$ cat src/rtl/bf_pkg.sv
// Shared definitions for the bf I/O bridge: CPU transfer direction encoding and bridge FSM states.
package bf_pkg;

    localparam logic BF_DIR_READ  = 1'b0;
    localparam logic BF_DIR_WRITE = 1'b1;

    typedef enum logic [1:0] {
        ST_IDLE     = 2'd0,
        ST_ACK      = 2'd1,
        ST_WAIT_LOW = 2'd2
    } bf_state_t;

endpackage

$ cat src/rtl/bf_byte_fifo.sv
// Byte FIFO with wrap-bit pointers; push/pop take effect on the clock edge, dout shows the head combinationally.
// Push is ignored when full and pop is ignored when empty; storage is not reset, so use empty to mask dout.
module bf_byte_fifo #(
    parameter int DEPTH = 4
) (
    input  logic       clk,
    input  logic       rst_n,
    input  logic       i_push,
    input  logic       i_pop,
    input  logic [7:0] i_din,
    output logic [7:0] o_dout,
    output logic       o_full,
    output logic       o_empty
);

    localparam int AW = $clog2(DEPTH);

    logic [7:0]  r_mem [DEPTH];
    logic [AW:0] r_wr_ptr;
    logic [AW:0] r_rd_ptr;
    logic        w_do_push;
    logic        w_do_pop;

    // The extra MSB on each pointer tells full apart from empty when the addresses match.
    assign o_full    = (r_wr_ptr[AW-1:0] == r_rd_ptr[AW-1:0]) && (r_wr_ptr[AW] != r_rd_ptr[AW]);
    assign o_empty   = (r_wr_ptr == r_rd_ptr);
    assign w_do_push = i_push && !o_full;
    assign w_do_pop  = i_pop && !o_empty;
    assign o_dout    = r_mem[r_rd_ptr[AW-1:0]];

    always_ff @(posedge clk) begin
        if (w_do_push) begin
            r_mem[r_wr_ptr[AW-1:0]] <= i_din;
        end
    end

    always_ff @(posedge clk or negedge rst_n) begin
        if (!rst_n) begin
            r_wr_ptr <= '0;
            r_rd_ptr <= '0;
        end else begin
            if (w_do_push) r_wr_ptr <= r_wr_ptr + 1'b1;
            if (w_do_pop)  r_rd_ptr <= r_rd_ptr + 1'b1;
        end
    end

endmodule

$ cat src/rtl/bf_io_bridge.sv
// Bridges the CPU io_req/io_ack port to host byte streams through TX and RX FIFOs; ack one cycle after acceptance.
// Writes stall only while TX is full, reads only while RX is empty (BF_IO_EOF_EN: reads at EOF return EOF_VALUE).
module bf_io_bridge
    import bf_pkg::*;
#(
    parameter int         FIFO_DEPTH = 4,
    parameter logic [7:0] EOF_VALUE  = 8'h00
) (
    input  logic       clk,
    input  logic       rst_n,
    input  logic       io_req,
    input  logic       io_dir,
    input  logic [7:0] io_wdata,
    output logic       io_ack,
    output logic [7:0] io_rdata,
    output logic       out_valid,
    output logic [7:0] out_data,
    input  logic       out_ready,
    input  logic       in_valid,
    input  logic [7:0] in_data,
    output logic       in_ready,
    input  logic       in_eof
);

    bf_state_t  r_state;
    logic       r_ack;
    logic [7:0] r_rdata;

    logic       w_idle_req;
    logic       w_tx_push;
    logic       w_tx_pop;
    logic       w_tx_full;
    logic       w_tx_empty;
    logic       w_rx_push;
    logic       w_rx_pop;
    logic       w_rx_full;
    logic       w_rx_empty;
    logic [7:0] w_rx_dout;
    logic       w_eof_go;

    assign w_idle_req = (r_state == ST_IDLE) && io_req;
    assign w_tx_push  = w_idle_req && (io_dir == BF_DIR_WRITE) && !w_tx_full;
    assign w_rx_pop   = w_idle_req && (io_dir == BF_DIR_READ) && !w_rx_empty;
    assign w_tx_pop   = out_valid && out_ready;
    assign w_rx_push  = in_valid && in_ready;

`ifdef BF_IO_EOF_EN
    // Buffered host data always drains before EOF is reported.
    assign w_eof_go = w_idle_req && (io_dir == BF_DIR_READ) && w_rx_empty && in_eof;
`else
    assign w_eof_go = in_eof & 1'b0;
`endif

    assign io_ack    = r_ack;
    assign io_rdata  = r_rdata;
    assign out_valid = !w_tx_empty;
    assign in_ready  = !w_rx_full;

    always_ff @(posedge clk or negedge rst_n) begin
        if (!rst_n) begin
            r_state <= ST_IDLE;
            r_ack   <= 1'b0;
            r_rdata <= 8'h00;
        end else begin
            case (r_state)
                ST_IDLE: begin
                    r_ack <= 1'b0;
                    if (w_tx_push) begin
                        r_ack   <= 1'b1;
                        r_state <= ST_ACK;
                    end else if (w_rx_pop || w_eof_go) begin
                        r_rdata <= w_eof_go ? EOF_VALUE : w_rx_dout;
                        r_ack   <= 1'b1;
                        r_state <= ST_ACK;
                    end
                end
                ST_ACK: begin
                    r_ack   <= 1'b0;
                    r_state <= ST_WAIT_LOW;
                end
                ST_WAIT_LOW: begin
                    r_ack <= 1'b0;
                    if (!io_req) r_state <= ST_IDLE;
                end
                default: begin
                    r_ack   <= 1'b0;
                    r_state <= ST_IDLE;
                end
            endcase
        end
    end

    bf_byte_fifo #(.DEPTH(FIFO_DEPTH)) u_tx_fifo (
        .clk     (clk),
        .rst_n   (rst_n),
        .i_push  (w_tx_push),
        .i_pop   (w_tx_pop),
        .i_din   (io_wdata),
        .o_dout  (out_data),
        .o_full  (w_tx_full),
        .o_empty (w_tx_empty)
    );

    bf_byte_fifo #(.DEPTH(FIFO_DEPTH)) u_rx_fifo (
        .clk     (clk),
        .rst_n   (rst_n),
        .i_push  (w_rx_push),
        .i_pop   (w_rx_pop),
        .i_din   (in_data),
        .o_dout  (w_rx_dout),
        .o_full  (w_rx_full),
        .o_empty (w_rx_empty)
    );

endmodule

$ cat config.mk
export PLATFORM = ihp-sg13g2
export DESIGN_NAME = bf_io_bridge
export DESIGN_NICKNAME = d
export VERILOG_FILES = /design/src/rtl/bf_pkg.sv /design/src/rtl/bf_byte_fifo.sv /design/src/rtl/bf_io_bridge.sv
export SDC_FILE = /design/constraint.sdc
export NUM_CORES = 1
export LEC_CHECK = 0
export BUFFER_PORTS_ARGS = -buffer_cell sg13g2_buf_2
export CORE_MARGIN = 20
export CORE_UTILIZATION = 52
export CTS_CLUSTER_SIZE = 6
export DETAILED_ROUTE_END_ITERATION = 8
export PLACE_DENSITY = 0.77
export SLEW_MARGIN = 20
export SYNTH_ARGS = -nofsm -noshare
export SYNTH_HDL_FRONTEND = slang
export SYNTH_SLANG_ARGS = --single-unit
$ cat constraint.sdc
create_clock -name clk -period 1.04 [get_ports clk]
set_clock_uncertainty 0.05 [all_clocks]
set_input_delay 0.208 -clock clk [delete_from_list [all_inputs] [get_ports clk]]
set_output_delay 0.208 -clock clk [all_outputs]
set_load 0.02 [all_outputs]
# After elaboration in Yosys (flattened, before gate mapping)
# Memory sizes are Yosys's and may differ from the RTL's. A register that Yosys moved wholly into a read port is not among the register bits.
# Cells that the tools add are included.
# op_classes
eq_ne	10
bitwise	2
shift	0
n_reduce_logical	21
addsub	4
magnitude_cmp	0
div	0
n_mul	0
mux	11
# op_table
operator	count
logical AND 1 bit	13
adder 3 x 1 -> 3 bit (second input constant)	4
two-way mux 1 bit	7
equality test 3 bit	2
two-way mux 2 bit	3
one-hot mux 2 bit (3 select lines)	1
logical NOT 1 bit	5
equality test 2 bit	2
inequality test 3 x 1 -> 1 bit (second input constant)	1
AND reduction 3 bit	1
equality test 2 x 1 -> 1 bit (second input constant)	1
equality test 2 bit (second input constant)	1
logical NOT 2 bit	1
inequality test 1 bit	2
inequality test 2 bit (second input constant)	1
inverter 1 bit	2
AND reduction 2 bit	1
# totals
memories	2
in_bits	23
regBits	15
rom_bits	0
out_inout_bits	19
elab_cells	56
ram_bits	64
latchBits	0
# mem_list
name	depth	word_bits	read_ports	rd_clocked_by_memory_dff	write_ports	line	source
u_rx_fifo.r_mem	4	8	1	1	1	bf_byte_fifo.sv:18	logic [7:0] r_mem [DEPTH];
u_tx_fifo.r_mem	4	8	1	0	1	bf_byte_fifo.sv:18	

# Logic depth before layout (Yosys ltp)
# logic_depth
word_depth	7
mapped_depth	7
ltp_nobuf	4

# Hierarchy
# Synthesis repeated with hierarchy kept, for this count alone.
# unflattened
hier_cells	267
area_unflattened_um2	7174.1
# modules_own_cells
mod	cells_each	seq_area_each_um2	n_inst	area_each_um2
bf_byte_fifo	117	1861.6	2	3169.8
bf_io_bridge	33	538.9	1	834.6

# Worst setup path after synthesis
# Ideal clock, no wire load.
# synth_path
kind	register to register
startpoint	reg u_rx_fifo.r_rd_ptr[0]
endpoint	mem u_rx_fifo.r_mem[3][0]
n_path_buf	3
setup_slack_ps	-72
synth_period_minus_slack_ps	1112
path_stages_with_launch	8
setup_time_ps	122
required_ps	868
t_arrival_ps	941
path_cell_list	dfrbpq_1 buf_8 xnor2_1 nand3b_1 buf_2 and4_1 buf_8 mux2_1
# synth_via
elab_chain_len	7
# synth_rtl
item	line	source
start, declared	bf_byte_fifo.sv:20	logic [AW:0] r_rd_ptr;
start signal, assigned	bf_byte_fifo.sv:43	if (w_do_pop) r_rd_ptr <= r_rd_ptr + 1'b1;
equality test 2 bit *	bf_byte_fifo.sv:25	assign o_full = (r_wr_ptr[AW-1:0] == r_rd_ptr[AW-1:0]) && (r_wr_ptr[AW] != r_rd_ptr[AW]);
logical AND 1 bit *	bf_byte_fifo.sv:25	
logical NOT 1 bit *	bf_io_bridge.sv:57	assign in_ready = !w_rx_full;
via in_ready	bf_io_bridge.sv:21	output logic in_ready,
logical AND 1 bit	bf_io_bridge.sv:45	assign w_rx_push = in_valid && in_ready;
logical AND 1 bit *	bf_byte_fifo.sv:27	assign w_do_push = i_push && !o_full;
two-way mux 1 bit *	bf_byte_fifo.sv:32	if (w_do_push) begin
two-way mux 1 bit (implied by the code) *	bf_byte_fifo.sv:33	r_mem[r_wr_ptr[AW-1:0]] <= i_din;
end, declared	bf_byte_fifo.sv:18	
# Mark *: on every way through the listed nets, which the timed path passes. The rest lies on a longest branch.

# Worst setup path after layout
# layout_path
startpoint	reg u_tx_fifo.r_rd_ptr[0]
endpoint	out out_data[0]
# layout_via
elab_chain_len	1
# layout_rtl
item	line	source
start, declared	bf_byte_fifo.sv:20	
start signal, assigned	bf_byte_fifo.sv:43	
memory read (4 x 8 bit)	-	
end, declared	bf_io_bridge.sv:17	output logic [7:0] out_data,
# No other way between the ends.

==> summary.txt <==
HP Class = input port to flop
Worst hold stages = 3
R2r endpoint = u_rx_fifo.r_mem[1][5]
DIE WIDTH = 156 um
P_sw = 3.17 mW
IO Port Bufs = 40
Initial Util = 0.535
Antenna violations before repair = 0
Clock buffer count from CTS = 17
Critical path arrival = 1.04 ns
Critical Path Slowest Stage Cell = mux4_1
Min Tclk post-route = 1.30 ns
Critical-path cell list = buf_8 -> buf_2 -> mux4_1 -> buf_2
Pre-CTS worst setup slack = -0.113 ns
Worst VDD drop = 28,100 uV
CP delay by family, top = buffers and inverters
Drt via density = 5.44
Synthesis warning total = 1
CTS tree = built
Endpoints failing hold = 0
Final Cycle Share = 1.25
R2r startpoint = u_rx_fifo.r_rd_ptr[2]
Clk pin slew, worst setup/hold paths = 0.03 ns
WS Path Type = flop to output port
Root buffer cell = buf_4
Skew-Pair Late Insertion Delay = 0.33 ns
DRT iter0 DRCs = 70
Crit. End Element = output port
Final setup fails = 81
Violated checks = fanout limit, setup timing
Routed vias = 2,251
Hold Path End = u_tx_fifo.r_rd_ptr[1]
Dpl cell area = 8080 um^2
Pins over their fanout limit = 1
Worst Slack Setup Final = -0.258 ns
Hold path start = out_ready
TritonRoute pass-1 iters = 4
Row count = 30
Most common cell on crit path = buf_2
Mapped Area = 7040 um^2
Die H = 156 um
Cells after Synth = 245
Area of the core = 13,200 um^2
Overall global routing resource usage = 0.0616
Routability congestion estimate = 0.488
Worst Path Max Fanout = 4
Logic pwr share = 0.330
# IOs = 42
Crit-path max cell delay = 0.23 ns
Grt total ovfl = 0
Post-synthesis register bit count = 87
Slew @ Worst Pin = 0.231 ns
Worst reg2reg path depth = 6
Post-route ant nets = 0
Startpoint types = flop
Reg-to-reg slack, setup = -0.11 ns
CP Buf/Inv Count = 3
Largest net degree at the start of global routing = 17
DRC Markers = 0
Cell area after layout = 8740 um^2
Crit path required time = 0.78 ns
Distinct cells, synth = 22
RSZ-0062 raised after global routing = yes
Switching power share of the total = 0.225
Total routed wirelength = 10.7 mm
Num tapcells = 0
First-pass GRT wire length = 16.5 mm
Register area share after synthesis = 0.605
CTS max path bufs = 2
Clk pwr share = 0.145
H-Tree Level Count = 4
Syn_area_per_cell = 28.7 um^2
Clock net sink count = 87
Leakage power = 346 nW
HPWL Detailed = 7.84 mm
Internal Power = 10.9 mW
Flop pwr share = 0.525
Share of cells above drive strength 1 = 0.222
PD cells = 1610 nW/um^2
Final Max Slew Viols = 0
Die ar. = 24,500 um^2
Relative slew slack = 0.908
Max Cap Viol = 0
Status = finished, violations left
Vias in the first global route = 2,550
Fmax = 770 MHz
Syn-to-layout area delta = 24.1%
Number of nets in the layout = 430
Ant diodes = 0
Post-DR wirelength/cell = 25.8 um
==> synthesized netlist by cell type <==
| cell type | n | area (um^2) |
|---|---|---|
| and2_1 | 1 | 9.07 |
| and4_1 | 2 | 29.0 |
| buf_1 | 2 | 14.5 |
| buf_2 | 4 | 36.3 |
| buf_4 | 2 | 29.0 |
| buf_8 | 8 | 189 |
| dfrbpq_1 | 87 | 4260 |
| inv_1 | 3 | 16.3 |
| mux2_1 | 72 | 1310 |
| mux4_1 | 16 | 610 |
| nand2_1 | 6 | 43.5 |
| nand2b_1 | 2 | 18.1 |
| nand3_1 | 6 | 54.4 |
| nand3b_1 | 2 | 25.4 |
| nand4_1 | 9 | 98.0 |
| nor2_1 | 1 | 7.26 |
| nor2b_1 | 1 | 9.07 |
| nor3_1 | 1 | 9.07 |
| o21ai_1 | 1 | 9.07 |
| tiehi | 1 | 7.26 |
| xnor2_1 | 17 | 247 |
| xor2_1 | 1 | 14.5 |
==> placed cells by master, fill, tap and decap left out, types with 6 or more instances in the layout <==
cell | netlist | layout
nand3_1 | 6 | 6
mux4_1 | 16 | 16
nand4_1 | 9 | 9
buf_4 | 2 | 8
buf_1 | 2 | 27
mux2_1 | 72 | 72
tiehi | 1 | 64
inv_1 | 3 | 12
xnor2_1 | 17 | 17
buf_8 | 8 | 26
buf_2 | 4 | 50
dfrbpq_1 | 87 | 83
==> metrics by stage <==
| step | util | instances | hold WS, ns | setup TNS [ns] | power [mW] |
|---|---|---|---|---|---|
| 6_report | 0.664 | 414 | 0.0323 | -7.43 | 14.1 |
| 5_1_grt | 0.664 | 414 | 0.00336 | -15.05 | 14.7 |
| 4_1_cts | 0.657 | 413 | 0.0113 | -7.61 | 14.0 |
| 3_5_place_dp | 0.613 | 380 | 0.231 | -5.03 | 11.7 |
| 3_3_place_gp | 0.613 | 380 | 0.225 | -2.86 | 11.5 |
| 2_1_floorplan | - | 308 | 0.214 | -1.20 | 10.4 |
==> repair_timing <==
item                                    CTS  global route
endpoints found under the hold margin     0             1
resized for setup                        15            12
endpoints found under the setup margin   80            91
pin swaps                                 9             7
hold buffers                              0             1
setup buffers                             8             2
==> layer usage <==
metal	vias up	global-route usage	wire, um
Metal5	-	0	0
Metal4	0	0	95
Metal3	17	0.0912	4280
Metal2	987	0.164	6320
Metal1	1247	-	-
==> layout make-up <==
| class | count | area [um^2] |
|---|---|---|
| clock inverter | 9 | 49.0 |
| tie | 64 | 464 |
| clock buffer | 17 | 392 |
| inverter | 3 | 16.3 |
| sequential | 87 | 4270 |
| timing repair buffer | 96 | 1050 |
| multi-input combinational | 138 | 2500 |
| fill | 572 | 4430 |
==> logic make-up (layout without fill, tap and decap cells) <==
family / count (synthesis) / count (layout) / share of synthesized area
xor gates and xnor gates: 18 / 18 / 0.0371
AOI/OAI and AO/OA: 1 / 1 / 0.00129
buffers and inverters: 19 / 125 / 0.0404
DFF: 87 / 87 / 0.605
other: 1 / 64 / 0.00103
muxes: 88 / 88 / 0.272
and+or+nand+nor: 31 / 31 / 0.0430
==> power by group through the flow <==
stage	clock, mW	sequential, mW	combinational (mW)
2_1_floorplan	0	7.37	3.01
3_3_place_gp	0	7.38	4.12
3_5_place_dp	0	7.43	4.23
4_1_cts	2.09	7.40	4.54
5_1_grt	2.21	7.51	4.97
6_report	2.04	7.38	4.64
==> worst reg2reg max path, delay by kind of cell, from the launching register on <==
| family | cells | stage delay [ns] |
|---|---|---|
| XOR/XNOR | 1 | 0.10 |
| buffers and inverters | 2 | 0.22 |
| flip-flops | 1 | 0.19 |
| multiplexers | 1 | 0.16 |
| AND/OR/NAND/NOR | 2 | 0.30 |
==> sequential cells by signal, indices dropped and copies added, names as in the netlist <==
| register | cells |
|---|---|
| u_rx_fifo.r_mem | 32 |
| u_tx_fifo.r_mem | 32 |
| io_rdata | 8 |
| u_rx_fifo.r_rd_ptr | 3 |
| u_rx_fifo.r_wr_ptr | 3 |
| u_tx_fifo.r_rd_ptr | 3 |
| u_tx_fifo.r_wr_ptr | 3 |
| r_state | 2 |
| io_ack | 1 |
==> how the worst max path moves through the flow <==
stage               depth (start not counted)  slack [ns]                     to                  start
global placement                            6       -0.07  u_tx_fifo.r_mem[3][3]                 io_req
floorplan                                   7       -0.06  u_rx_fifo.r_mem[3][0]  u_rx_fifo.r_rd_ptr[0]
CTS                                         4       -0.29            out_data[7]  u_tx_fifo.r_rd_ptr[0]
global route                                4       -0.33            out_data[7]  u_tx_fifo.r_rd_ptr[0]
finish                                      4       -0.26            out_data[0]  u_tx_fifo.r_rd_ptr[0]
detailed placement                          6       -0.11  u_tx_fifo.r_mem[3][6]                 io_req
Note: power is estimated with default switching activity, not from simulation.
